## src/rtl/complete_arbiter_pkg.sv

```systemverilog
// ----------------------------------------------------------------------------
// complete_arbiter_pkg : shared widths and packet types for the complete stage
// Rev 1.0
// ----------------------------------------------------------------------------
`default_nettype none

package complete_arbiter_pkg;

  localparam int XLEN           = 32;
  localparam int NUM_CPL_SRC    = 3;
  localparam int CPL_FIFO_DEPTH = 2;

  typedef struct packed {
    logic [XLEN-1:0] pc;
    logic [4:0]      dest_reg_idx;
    logic [5:0]      rob_idx;
    logic            halt;
  } IS_EX_PACKET;

  typedef struct packed {
    logic            valid;
    logic [XLEN-1:0] result;
    IS_EX_PACKET     ex;
  } CDB_PACKET;

  // One buffered FU result as held in a per-source FIFO slot
  typedef struct packed {
    logic [XLEN-1:0] result;
    IS_EX_PACKET     ex;
  } CPL_ENTRY;

endpackage

`default_nettype wire

```

## src/rtl/complete_arbiter_if.sv

```systemverilog
// ----------------------------------------------------------------------------
// complete_arbiter_if : FU-result / CDB bundle between issue-execute and complete
// Rev 1.0
// ----------------------------------------------------------------------------
`default_nettype none

interface complete_arbiter_if
  import complete_arbiter_pkg::*;
#(
  parameter int NUM_SRC = NUM_CPL_SRC
) ();

  localparam int RW = (NUM_SRC > 1) ? $clog2(NUM_SRC) : 1;

  logic                 squash;
  logic [NUM_SRC-1:0]   src_done;
  logic [XLEN-1:0]      src_result [NUM_SRC];
  IS_EX_PACKET          src_packet [NUM_SRC];
  logic [NUM_SRC-1:0]   src_ready;
  CDB_PACKET            cdb_out;
  logic                 overflow;
  logic [RW-1:0]        rr_ptr;

  modport master (
    output squash, src_done, src_result, src_packet,
    input  src_ready, cdb_out, overflow, rr_ptr
  );

  modport slave (
    input  squash, src_done, src_result, src_packet,
    output src_ready, cdb_out, overflow, rr_ptr
  );

endinterface

`default_nettype wire

```

## src/rtl/complete_arbiter_result_fifo.sv

```systemverilog
// ----------------------------------------------------------------------------
// result_fifo : per-source circular buffer of completed FU results
// Rev 1.0
// ----------------------------------------------------------------------------
`default_nettype none

module result_fifo
  import complete_arbiter_pkg::*;
#(
  parameter int DEPTH = CPL_FIFO_DEPTH,
  localparam int PW   = (DEPTH > 1) ? $clog2(DEPTH) : 1,
  localparam int OW   = $clog2(DEPTH + 1)
) (
  input  wire logic    clock,
  input  wire logic    reset,
  input  wire logic    clear_i,
  input  wire logic    push_i,
  input  CPL_ENTRY     push_data_i,
  input  wire logic    pop_i,
  output CPL_ENTRY     head_data_o,
  output logic [OW-1:0] occ_o
);

  CPL_ENTRY        mem_q [DEPTH];
  logic [PW-1:0]   head_q, head_d;
  logic [PW-1:0]   tail_q, tail_d;
  logic [OW-1:0]   occ_q,  occ_d;
  logic            do_push, do_pop, full;

  always_comb begin
    full    = (occ_q == OW'(DEPTH));
    do_pop  = pop_i && (occ_q != '0);
    // A full FIFO still accepts a push when the head leaves the same cycle
    do_push = push_i && (!full || do_pop);
    head_d  = head_q;
    tail_d  = tail_q;
    if (do_pop)
      head_d = (head_q == PW'(DEPTH - 1)) ? '0 : head_q + PW'(1);
    if (do_push)
      tail_d = (tail_q == PW'(DEPTH - 1)) ? '0 : tail_q + PW'(1);
    occ_d = occ_q + OW'(do_push) - OW'(do_pop);
  end

  always_ff @(posedge clock) begin
    if (reset || clear_i) begin
      head_q <= '0;
      tail_q <= '0;
      occ_q  <= '0;
    end else begin
      head_q <= head_d;
      tail_q <= tail_d;
      occ_q  <= occ_d;
    end
  end

  always_ff @(posedge clock) begin
    if (!reset && !clear_i && do_push)
      mem_q[tail_q] <= push_data_i;
  end

  assign head_data_o = mem_q[head_q];
  assign occ_o       = occ_q;

endmodule

`default_nettype wire

```

## src/rtl/complete_arbiter.sv

```systemverilog
// ----------------------------------------------------------------------------
// complete_arbiter : buffers FU results and round-robins them onto a registered CDB
// Rev 1.0
// ----------------------------------------------------------------------------
`default_nettype none

module complete_arbiter
  import complete_arbiter_pkg::*;
#(
  parameter int NUM_SRC = NUM_CPL_SRC,
  parameter int DEPTH   = CPL_FIFO_DEPTH
) (
  input wire logic            clock,
  input wire logic            reset,
  complete_arbiter_if.slave   bus
);

  localparam int RW = (NUM_SRC > 1) ? $clog2(NUM_SRC) : 1;
  localparam int OW = $clog2(DEPTH + 1);
  localparam logic [OW:0] READY_LIM = (OW+1)'(DEPTH - 2);

  CPL_ENTRY           head_data [NUM_SRC];
  CPL_ENTRY           push_data [NUM_SRC];
  logic [OW-1:0]      occ       [NUM_SRC];
  logic [NUM_SRC-1:0] pop;
  logic [NUM_SRC-1:0] full;
  logic [NUM_SRC-1:0] ready;

  logic [RW-1:0]      rr_q, rr_d;
  CDB_PACKET          cdb_q, cdb_d;
  logic               ovf_q, ovf_d;

  logic               found;
  logic               grant_v;
  logic [RW-1:0]      grant_idx;
  logic [RW-1:0]      scan_idx;

  for (genvar i = 0; i < NUM_SRC; i++) begin : g_fifo
    assign push_data[i] = '{result: bus.src_result[i], ex: bus.src_packet[i]};

    result_fifo #(.DEPTH(DEPTH)) u_fifo (
      .clock       (clock),
      .reset       (reset),
      .clear_i     (bus.squash),
      .push_i      (bus.src_done[i]),
      .push_data_i (push_data[i]),
      .pop_i       (pop[i]),
      .head_data_o (head_data[i]),
      .occ_o       (occ[i])
    );
  end

  // Ready leaves headroom for one result already in flight from an enabled FU
  always_comb begin
    ready = '0;
    full  = '0;
    for (int i = 0; i < NUM_SRC; i++) begin
      full[i]  = (occ[i] == OW'(DEPTH));
      ready[i] = !reset &&
                 (({1'b0, occ[i]} + {{OW{1'b0}}, bus.src_done[i]}) <= READY_LIM);
    end
  end

  always_comb begin
    found     = 1'b0;
    grant_idx = '0;
    scan_idx  = rr_q;
    for (int k = 0; k < NUM_SRC; k++) begin
      if (!found && (occ[scan_idx] != '0)) begin
        found     = 1'b1;
        grant_idx = scan_idx;
      end
      scan_idx = (scan_idx == RW'(NUM_SRC - 1)) ? '0 : scan_idx + RW'(1);
    end
    grant_v = found && !bus.squash;

    pop = '0;
    for (int i = 0; i < NUM_SRC; i++)
      pop[i] = grant_v && (grant_idx == RW'(i));

    rr_d = rr_q;
    if (grant_v)
      rr_d = (grant_idx == RW'(NUM_SRC - 1)) ? '0 : grant_idx + RW'(1);

    cdb_d        = '0;
    cdb_d.valid  = grant_v;
    cdb_d.result = head_data[grant_idx].result;
    cdb_d.ex     = head_data[grant_idx].ex;

    // A squashed push is discarded by design and is not an overflow
    ovf_d = ovf_q | (!bus.squash && |(bus.src_done & full & ~pop));
  end

  always_ff @(posedge clock) begin
    if (reset) begin
      rr_q  <= '0;
      cdb_q <= '0;
      ovf_q <= 1'b0;
    end else begin
      rr_q  <= rr_d;
      cdb_q <= cdb_d;
      ovf_q <= ovf_d;
    end
  end

  assign bus.src_ready = ready;
  assign bus.cdb_out   = cdb_q;
  assign bus.overflow  = ovf_q;
  assign bus.rr_ptr    = rr_q;

endmodule

`default_nettype wire

```

## src/flat_wrapper.sv

```systemverilog
// flat-port wrapper written by rule: the top's interface ports become plain ports
module complete_arbiter_flat import complete_arbiter_pkg::*;
#(
  parameter int NUM_SRC = NUM_CPL_SRC,
  parameter int DEPTH   = CPL_FIFO_DEPTH
)
  (clock, reset, bus_squash, bus_src_done, bus_src_result, bus_src_packet, bus_src_ready, bus_cdb_out, bus_overflow, bus_rr_ptr);
  complete_arbiter_if #(.NUM_SRC(NUM_SRC)) bus_i ();
  input wire logic clock;
  input wire logic reset;
  input wire logic [$bits(bus_i.squash)-1:0] bus_squash;
  input wire logic [$bits(bus_i.src_done)-1:0] bus_src_done;
  input wire logic [$bits(bus_i.src_result)-1:0] bus_src_result;
  input wire logic [$bits(bus_i.src_packet)-1:0] bus_src_packet;
  output wire logic [$bits(bus_i.src_ready)-1:0] bus_src_ready;
  output wire logic [$bits(bus_i.cdb_out)-1:0] bus_cdb_out;
  output wire logic [$bits(bus_i.overflow)-1:0] bus_overflow;
  output wire logic [$bits(bus_i.rr_ptr)-1:0] bus_rr_ptr;
  assign bus_i.squash = bus_squash;
  assign bus_i.src_done = bus_src_done;
  assign bus_i.src_result = {>>{bus_src_result}};
  assign bus_i.src_packet = {>>{bus_src_packet}};
  assign bus_src_ready = bus_i.src_ready;
  assign bus_cdb_out = bus_i.cdb_out;
  assign bus_overflow = bus_i.overflow;
  assign bus_rr_ptr = bus_i.rr_ptr;
  complete_arbiter #(.NUM_SRC(NUM_SRC), .DEPTH(DEPTH)) u_core (.clock(clock), .reset(reset), .bus(bus_i));
endmodule
```

## config.mk

```make
export PLATFORM = asap7
export DESIGN_NAME = complete_arbiter_flat
export DESIGN_NICKNAME = d
export VERILOG_FILES = /design/src/rtl/complete_arbiter_pkg.sv /design/src/rtl/complete_arbiter_if.sv /design/src/rtl/complete_arbiter_result_fifo.sv /design/src/rtl/complete_arbiter.sv /design/src/flat_wrapper.sv
export SDC_FILE = /design/constraint.sdc
export NUM_CORES = 1
export LEC_CHECK = 0
export ABC_AREA = 0
export BUFFER_PORTS_ARGS = -buffer_cell BUFx2_ASAP7_75t_R
export CORE_AREA = 1.2 1.2 19.6 38
export CORNER = WC
export DETAILED_ROUTE_END_ITERATION = 12
export DIE_AREA = 0 0 20.8 39.2
export GPL_TIMING_DRIVEN = 0
export HOLD_SLACK_MARGIN = 5.0
export PLACE_DENSITY = 0.89
export SKIP_CTS_REPAIR_TIMING = 1
export SLEW_MARGIN = 20
export SYNTH_ARGS = -nofsm -noshare
export SYNTH_HDL_FRONTEND = slang
export SYNTH_SLANG_ARGS = --single-unit
```

## constraint.sdc

```tcl
# times in ps, capacitances in fF
create_clock -name clock -period 430 [get_ports clock]
set_input_delay 86 -clock clock [delete_from_list [all_inputs] [get_ports clock]]
set_output_delay 86 -clock clock [all_outputs]
set_load 5 [all_outputs]
```

Word-level counts from Yosys, hierarchy flattened
Memory sizes are Yosys's and may differ from the RTL's. A register that Yosys moved wholly into a read port is not among the register bits.
Index checks and enable logic that the tools add are counted.
Operators by class
  add/sub/neg operators: 18
  magnitude comparators: 7
  eq/ne operators: 7
  mux-type cells: 39
  bitwise logic cells: 8
  reduce and logical (&&, ||, !) cells: 39
Operators by type and width (number)
  binary-select mux 76 bit (select 2 bit): 1
  two-way mux 76 bit: 2
  two-way mux 2 bit: 12
  two-way mux 1 bit: 21
  logical AND 1 bit: 20
  binary-select mux 2 bit (select 2 bit): 3
  equality test 2 bit, second input constant: 6
  greater-or-equal comparator 3 bit, second input constant: 4
  inverter 2 -> 3 bit: 4
  nonzero test 2 bit: 6
  adder 2 x 1 -> 3 bit: 3
  less-or-equal comparator 3 x 1 -> 1 bit, second input constant: 3
  logical NOT 1 bit: 7
  adder 1 bit, second input constant: 6
  adder 2 x 1 -> 2 bit: 3
  adder 2 x 1 -> 2 bit, second input constant: 3
  AND 3 bit: 2
  subtractor 2 x 1 -> 2 bit: 3
  logical OR 1 bit: 4
  inverter 3 bit: 1
  OR reduction 3 bit: 1
  equality test 2 x 1 -> 1 bit, second input constant: 1
  logical NOT 2 bit: 1
  bitwise OR 1 bit: 1
Word-level totals
  register bits after elaboration: 92
  memory bits (writable): 456
  input port bits: 234
  output and inout bits: 83
  word-level logic and storage cells: 138
  memories kept: 3
Memory list
  u_core.g_fifo[0].u_fifo.mem_q: words 2, width 76, read ports 1, clocked after memory_dff 1, wr ports 1, line complete_arbiter_result_fifo.sv:24  | CPL_ENTRY mem_q [DEPTH];
  u_core.g_fifo[1].u_fifo.mem_q: words 2, width 76, read ports 1, clocked after memory_dff 1, wr ports 1, line complete_arbiter_result_fifo.sv:24
  u_core.g_fifo[2].u_fifo.mem_q: words 2, width 76, read ports 1, clocked after memory_dff 1, wr ports 1, line complete_arbiter_result_fifo.sv:24

Depth between registers and ports, before layout
Gate-level depths: netlist of the first run.
  word-level depth: 20
  mapped depth: 10
  mapped depth without buffers: 6

Hierarchy
From an unflattened synthesis of the first run, not the netlist that was laid out.
Unflattened totals
  cells, all modules: 3126
  area, all modules: 374.706 µm²
Modules (own cells, without submodules)
  result_fifo: instances 3, cells an instance 857, area each 103.853 µm², seq. area each 45.781 µm²
  complete_arbiter: instances 1, cells an instance 555, area each 63.146 µm², seq. area each 23.328 µm²

Worst setup path before layout of the first run
Ideal clock, no wire load.
  path kind: register -> register
  start: reg u_core.g_fifo[2].u_fifo.occ_q[1]
  end: reg u_core.cdb_q (netlist bit u_core.bus.cdb_out[35])
  library setup time: 7.9 ps
  arrival: 462.1 ps
  data required time: 422.1 ps
  path slack: -40.0 ps
  cell stages (with the launch flop): 10
  buffers on the path: 3
  clock period less this slack: 470.0 ps
  path through: DFFHQNx1 > AOI21x1 > OAI21x1 > NAND3x1 > BUFx6f > BUFx3 > OA211x2 > OR3x1 > OA211x2 > BUFx6f
Between the ends
  longest elaborated chain between the ends: 15
  elaborated cells on any way between the ends: 25
  classes of those cells: mux: 17; bitwise: 1; reduce/logical: 7
Ends and longest elaborated chain
  start: declaration: line complete_arbiter_result_fifo.sv:27  | logic [OW-1:0] occ_q, occ_d;
  start signal: assignment: line complete_arbiter_result_fifo.sv:48  | occ_q <= '0;
  start signal: assignment: line complete_arbiter_result_fifo.sv:52  | occ_q <= occ_d;
  binary-select mux 2 bit (select 2 bit): line complete_arbiter.sv:69  | if (!found && (occ[scan_idx] != '0)) begin
  two-way mux 2 bit (implied by the code) (2 in series): line complete_arbiter.sv:69
  nonzero test 2 bit: line complete_arbiter.sv:69
  two-way mux 1 bit: line complete_arbiter.sv:69
  logical NOT 1 bit: line complete_arbiter.sv:69
  logical AND 1 bit: line complete_arbiter.sv:69
  two-way mux 1 bit: line complete_arbiter.sv:69
  logical NOT 1 bit: line complete_arbiter.sv:69
  logical AND 1 bit: line complete_arbiter.sv:69
  two-way mux 2 bit *: line complete_arbiter.sv:69
  inverter 2 -> 3 bit (implied by the code) *: line complete_arbiter.sv:88  | cdb_d.ex = head_data[grant_idx].ex;
  binary-select mux 76 bit (select 2 bit) *: line complete_arbiter.sv:88
  two-way mux 76 bit * (2 in series)
  end signal: assignment: line complete_arbiter.sv:97  | cdb_q <= '0;
  end signal: assignment: line complete_arbiter.sv:101  | cdb_q <= cdb_d;
  end: declaration: line complete_arbiter.sv:30  | CDB_PACKET cdb_q, cdb_d;
Every way passes the cells marked *; elsewhere a longest branch is shown, timed or not. The select of a mux whose other input is x is not followed.
A chain may end at the register's enable or synchronous reset.

Final worst setup path of the first run
  start: reg u_core.g_fifo[2].u_fifo.occ_q[0]
  end: reg u_core.cdb_q (netlist bit u_core.bus.cdb_out[74])
Between the ends
  longest elaborated chain between the ends: 15
  elaborated cells on any way between the ends: 25
  classes of those cells: mux: 17; bitwise: 1; reduce/logical: 7
Ends and longest elaborated chain
  binary-select mux 2 bit (select 2 bit): line complete_arbiter.sv:69
  two-way mux 2 bit (implied by the code) (2 in series): line complete_arbiter.sv:69
  nonzero test 2 bit: line complete_arbiter.sv:69
  two-way mux 1 bit: line complete_arbiter.sv:69
  logical NOT 1 bit: line complete_arbiter.sv:69
  logical AND 1 bit: line complete_arbiter.sv:69
  two-way mux 1 bit: line complete_arbiter.sv:69
  logical NOT 1 bit: line complete_arbiter.sv:69
  logical AND 1 bit: line complete_arbiter.sv:69
  two-way mux 2 bit *: line complete_arbiter.sv:69
  inverter 2 -> 3 bit (implied by the code) *: line complete_arbiter.sv:87  | cdb_d.result = head_data[grant_idx].result;
  binary-select mux 76 bit (select 2 bit) *: line complete_arbiter.sv:87
  two-way mux 76 bit (implied by the code) * (2 in series): line complete_arbiter.sv:87
Marks and branches as above.

==> metrics.txt, run 1 <==
Peak VDD IR=3.52 mV; fin cells=3882; final period utilization=124%; vias in the first global route=approximately 23000; reg2reg end=u_core.bus.cdb_out[74]$_SDFF_PP0_; fin crit period=532 ps; global placement routability congestion=0.589; R2R setup slack=-102 ps; CP Max Fanout=10; failing checks=setup timing; aggregate routed wire length=9.98 mm; Vias/cell=7.13; Syn Nets=2932; core area=between 600 and 700 um^2; share of cells above drive strength 1=49.8%; Crit Path Class=reg -> reg; final antenna-violating net count=0; Power Density=8050 mW/mm^2; Worst Skew=17.4 ps; max-slew violations=0; Clock transition at path regs=~27 ps; post-synthesis xor/xnor area fraction=0.502%; syn avg cell area=0.130 um^2; Slew @ Worst Pin=118 ps; worst min path class=in -> reg; YS warnings=1; Fin Hold WS=around 11 ps; setup TNS=-42102 ps; sequential area share after synthesis=45.7%; relative slew slack=63.0%; commonest non-fill, non-tap cell in the layout=BUFx2; slowest CP cell=DFFHQNx1; f_max=1880 MHz; via count=27700; HP Start=bus_src_packet[92]; Setup-failing EPs final=537; total chip power=3.69 mW; top-level I/O count=between 300 and 400; drt drc=0; main area contributors after synthesis=DFFHQNx1 (46%), NOR2x1 (7.8%), NAND2x1 (7.7%); Design Area, Final=458 um^2; Synth Cell Area=352 um^2; WL per Instance=2.57 um; M3 global-route usage=27.3%; largest family of logic cells by synthesized area=compound AO/OA/AOI/OAI gates; root buffer cell=BUFx8; worst path cell trace=BUFx6f -> AOI21x1 -> OAI21x1 -> BUFx6f -> NAND3x2 -> BUFx6f -> BUFx4f -> OA211x2 -> OR3x1 -> OA211x2 -> BUFx6f; nature of the critical path endpoint=register; worst skew pair latency=~140 ps; GRT M4 Usage=3.10%; M2 WL=around 3 mm; outcome=finished, violations left; Worst Hold Depth=3; Synth Flop Type=DFFHQNx1; DP Area=390 um^2; leak pwr=6260 nW; Distinct cells, synth=30; chip width=20.8 um; diode count=0; post-synthesis simple-gate area fraction=20.6%; area leader, netlist=DFFHQNx1; Critical Path Source Type=register; Setup WS post-layout=-102 ps; busiest grt layer=M3; first-pass GRT wire length=12.4 mm; global-route usage over all layers=12.3%; 1st-iter DRT viols=504; crit path DAT=663 ps; Final Core Density=68.7%; RSZ-0062 raised after global routing=true; CTS tree=done; FF-to-FF path depth=11; grt M2 use=approximately 25%; FF-to-FF Start=u_core.g_fifo[2].u_fifo.occ_o[0]$_SDFF_PP0_; fin nets=3826; Max stage delay on crit path=between 80 and 90 ps; MaxCap Viol Count=0; routed length on M3=5.46 mm; CTS Buf Count=27; layout overhead on the synthesized area=30.4%; Adder-Cell Fraction of Synth Area=0%; CTS H-tree depth=1; Hold Path End=u_core.g_fifo[0].u_fifo.mem_q[0][4]$_DFFE_PP_; Final Hold Fails=0; DIE AREA=815 um^2; cell mode on critical path=BUFx6f; drt pass-1 iters=4; share of flip-flops with an asynchronous set or reset=0%; largest net degree at the start of global routing=28; GR Overflow Total=0; Clock Tree Buf Depth=3; floorplan row count=135; Initial Util=52.7%; clock sink count=551; top cell type's share of synthesized area=45.7%; I/O Buffers=approximately 310; Die Y=39.2 um; Yosys reg bits=551; Mapped Cells=2698; placed cells=roughly 3300; Req. time, crit path=roughly 560 ps; Place WS=-127 ps; M4 wire length=1.06 mm; post-synthesis compound-gate area fraction=23.1%; HPWL after detailed placement=6.62 mm; most frequent cells in the layout=BUFx2 (900), DFFHQNx1 (551), AO21x1 (297), NAND2x1 (293), NOR2x1 (251)
## synthesized netlist by cell type (2+ instances only)
library cell / count
BUFx6f: 46
DFFHQNx1: 551
AO21x1: 299
NAND2x2: 3
BUFx3: 40
AOI21x1: 4
NAND3x1: 3
BUFx2: 179
BUFx4f: 7
INVx1: 246
NOR2x1: 314
OR3x1: 82
NAND2x1: 311
OA21x2: 158
OAI21x1: 81
OR2x2: 78
BUFx12f: 2
AND4x1: 3
AO21x2: 15
XNOR2x2: 10
AND2x2: 20
OA211x2: 233
AND3x1: 6
## final cells by class
type	count	area, um^2
plain buffers	270	34.9
clock buffers	41	10.4
clock inverters	8	1.11
fillers	2798	209
inverters	247	10.8
multi-input cells	1627	161
flip-flops and latches	551	161
well taps	270	7.87
repair buffers	868	71.4
## flip-flops by register name, indices dropped and copies added, names as in the netlist, named ones only
signal / flops
u_core.g_fifo.u_fifo.tail_q: 3
u_core.bus.cdb_out: 77
u_core.g_fifo.u_fifo.mem_q: 456
u_core.bus.overflow: 1
u_core.g_fifo.u_fifo.occ_o: 6
u_core.bus.rr_ptr: 2
u_core.g_fifo.u_fifo.head_q: 3
## kinds of logic after synthesis
| logic type | Yosys count |
|---|---|
| XOR/XNOR | 11 |
| flip-flops | 551 |
| AO/OA/AOI/OAI | 793 |
| buffers and inverters | 521 |
| AND/OR/NAND/NOR | 822 |
## report_power, final
group          internal (mW)  switching, mW
clock network          0.402          0.407
logic                  0.622          0.398
registers               1.64          0.214
total                   2.66           1.02
## worst max-delay path, delay by kind of cell (launching register included)
kind                   cells  cell delay [ps]
and+or+nand+nor            2               66
AOI/OAI and AO/OA          4              184
DFF                        1               82
buffers and inverters      5              180
## routing by layer
metal	up-vias	share of wire, %
M5	2	3.8
M3	1907	55
M7	-	0
M6	0	0.040
M4	240	11
M2	15000	31
M1	10500	-
## how the worst max path moves through the flow
stage	start	end	depth (start not counted)
after floorplan	u_core.g_fifo[2].u_fifo.occ_o[1]$_SDFF_PP0_	u_core.bus.cdb_out[35]$_SDFF_PP0_	9
after global placement	register	u_core.bus.cdb_out[6]$_SDFF_PP0_	8
after detailed placement	register	u_core.bus.cdb_out[6]$_SDFF_PP0_	8
after CTS	register	u_core.bus.cdb_out[30]$_SDFF_PP0_	8
after global routing	u_core.g_fifo[0].u_fifo.occ_o[0]$_SDFF_PP0_	u_core.bus.cdb_out[17]$_SDFF_PP0_	10
final	u_core.g_fifo[2].u_fifo.occ_o[0]$_SDFF_PP0_	u_core.bus.cdb_out[74]$_SDFF_PP0_	11
Note: power is estimated with default switching activity, not from simulation.
==> run 2, diff against run 1 <==
--- a/config.mk
+++ b/config.mk
@@ -13,7 +13,7 @@
 export DIE_AREA = 0 0 20.8 39.2
 export GPL_TIMING_DRIVEN = 0
 export HOLD_SLACK_MARGIN = 5.0
-export PLACE_DENSITY = 0.89
+export PLACE_DENSITY = 0.79
 export SKIP_CTS_REPAIR_TIMING = 1
 export SLEW_MARGIN = 20
 export SYNTH_ARGS = -nofsm -noshare
==> run 2 against run 1 <==
The flow still finishes with violations (setup timing). Critical path depth unchanged. Routed wire length fell by 3.2%. Register-to-register slack worse by 6 ps. Sequential share of layout area is 0.56 points higher. Sequential power is essentially flat. Count of clock-buffer cells in the layout shrank 3. Design area decreased by 1.6%. Clock power shrank 4.3%. Die area unchanged. First-iteration DRC count increased by 11%. Fmax fell by 1.2%. Largest cell class is now flip-flops and latches. Largest power group unchanged.
==> metrics.txt, run 2 (synthesized netlist as in run 1, its figures left out) <==
Clock transition at path regs=27 ps (about the same); WL per Instance=2.49 um (-3.0%); Final Hold Fails=0 (unchanged); via count=27100 (-1.9%); Setup-failing EPs final=539 (+0.37%); relative slew slack=50.3% (-13 points); diode count=0 (unchanged); leak pwr=6040 nW (-3.6%); core area=667 um^2 (unchanged); largest reg by FF count=u_core.g_fifo.u_fifo.mem_q; Setup WS post-layout=-109 ps (-6.48 ps); Peak VDD IR=3.84 mV (+9.1%); CTS Buf Count=27 (unchanged); layout overhead on the synthesized area=28.3%; I/O Buffers=314 (unchanged); commonest non-fill, non-tap cell in the layout=BUFx2; fin nets=3822 (-0.10%); RSZ-0062 raised after global routing=true; crit path DAT=668 ps (+5 ps); CP Max Fanout=7 (-3); fin crit period=539 ps (+6.48 ps); failing checks=setup timing; top-level I/O count=317 (unchanged); Clock Tree Buf Depth=3 (unchanged); FF-to-FF path depth=11 (unchanged); largest net degree at the start of global routing=27 (-3.6%); DIE AREA=815 um^2 (unchanged); HP Start=bus_squash; chip width=20.8 um (unchanged); max-slew violations=0 (unchanged); Worst Skew=16.7 ps (-0.691 ps); most frequent cells in the layout=BUFx2 (917), DFFHQNx1 (551), NAND2x1 (301), AO21x1 (297), NOR2x1 (276); Hold Path End=u_core.bus.cdb_out[76]$_SDFF_PP0_; worst skew pair latency=146 ps (about the same); MaxCap Viol Count=0 (unchanged); global placement routability congestion=0.614 (+4.2%); share of cells above drive strength 1=48.8% (-0.98 points); setup TNS=-37594 ps (+4507 ps); Crit Path Class=reg -> reg; Critical Path Source Type=register; Largest register FFs=456 (unchanged); outcome=finished, violations left; clock sink count=551 (unchanged); global-route usage over all layers=12.8% (+0.54 points); Req. time, crit path=559 ps (-2 ps); CTS H-tree depth=1 (unchanged); drt drc=0 (unchanged); root buffer cell=BUFx8; Initial Util=52.7% (unchanged); 1st-iter DRT viols=561 (+11%); first-pass GRT wire length=13.0 mm (+4.9%); DP Area=390 um^2 (unchanged); Vias/cell=7.00 (-1.8%); vias in the first global route=23300 (+2.9%); floorplan row count=135 (unchanged); f_max=1860 MHz (-1.2%); GR Overflow Total=0 (unchanged); worst min path class=in -> reg; nature of the critical path endpoint=register; drt pass-1 iters=4 (unchanged); Worst Hold Depth=3 (unchanged); Design Area, Final=451 um^2 (-1.6%); aggregate routed wire length=9.67 mm (-3.2%); CTS tree=done; Die Y=39.2 um (unchanged); final antenna-violating net count=0 (unchanged); HPWL after detailed placement=6.91 mm (+4.4%); Slew @ Worst Pin=159 ps (+40.7 ps); final period utilization=125% (+1.5 points); FF-to-FF Start=u_core.g_fifo[0].u_fifo.occ_o[1]$_SDFF_PP0_; Power Density=8050 mW/mm^2 (about the same); total chip power=3.63 mW (-1.6%); reg2reg end=u_core.bus.cdb_out[15]$_SDFF_PP0_; R2R setup slack=-109 ps (-6 ps)
## run 2: where the power goes
part	leakage (nW)	switching [mW]	total (mW)	internal, mW
registers	1720	0.206	1.85	1.64
logic	4100	0.394	1.01	0.609
clock network	217	0.405	0.775	0.369
## run 2: worst max-delay path by stage
| stage | startpoint | endpoint | cells past startpoint |
|---|---|---|---|
| 4_1_cts | register | u_core.bus.cdb_out[0]$_SDFF_PP0_ | 8 |
| 5_1_grt | u_core.g_fifo[0].u_fifo.occ_o[1]$_SDFF_PP0_ | u_core.bus.cdb_out[74]$_SDFF_PP0_ | 11 |
| 6_report | u_core.g_fifo[0].u_fifo.occ_o[1]$_SDFF_PP0_ | u_core.bus.cdb_out[15]$_SDFF_PP0_ | 11 |
| 3_3_place_gp | register | u_core.bus.cdb_out[0]$_SDFF_PP0_ | 8 |
| 3_5_place_dp | register | u_core.bus.cdb_out[0]$_SDFF_PP0_ | 8 |
| 2_1_floorplan | u_core.g_fifo[2].u_fifo.occ_o[1]$_SDFF_PP0_ | u_core.bus.cdb_out[35]$_SDFF_PP0_ | 9 |
## run 2: metrics by stage
| step | setup slack (ps) | std cells | hold slack (ps) | util, % |
|---|---|---|---|---|
| global route | -116 | 3877 | 7.66 | 67.6 |
| finish | -109 | 3877 | 10.3 | 67.6 |
| floorplan | -38.7 | 2698 | 80.9 | - |
| detailed placement | -140 | 3282 | 97.1 | 58.4 |
| global placement | -132 | 3282 | 94.9 | 58.4 |
| CTS | -150 | 3330 | -33.5 | 60.0 |
## run 2: layout make-up
| type | count | area [um^2] |
|---|---|---|
| buffer | 258 | 32.6 |
| timing repair buffer | 877 | 69.9 |
| clock buffer | 38 | 9.51 |
| tap | 270 | 7.87 |
| inverter | 247 | 10.8 |
| fill | 3163 | 216 |
| multi-input combinational | 1626 | 159 |
| clock inverter | 10 | 0.919 |
| sequential | 551 | 161 |
## run 2: worst max-delay path, stage by stage, from the launching register on
cell and delay, ps:
DFFHQNx1 87, BUFx3 40, NAND2x2 19, OAI21x1 36, BUFx3 42, NAND3x2 28
BUFx12f 44, BUFx6f 32, OA211x2 53, OR3x1 49, OA211x2 57, BUFx6f 27
## run 2: layer usage
metal / GRT usage [%] / vias up / wire length, um
M7: 0 / - / 0
M6: 0 / 0 / 3
M5: 3.59 / 4 / 303
M4: 2.91 / 176 / 887
M3: 29.4 / 1639 / 5330
M2: 25.9 / 14800 / 3140
M1: - / 10500 / -
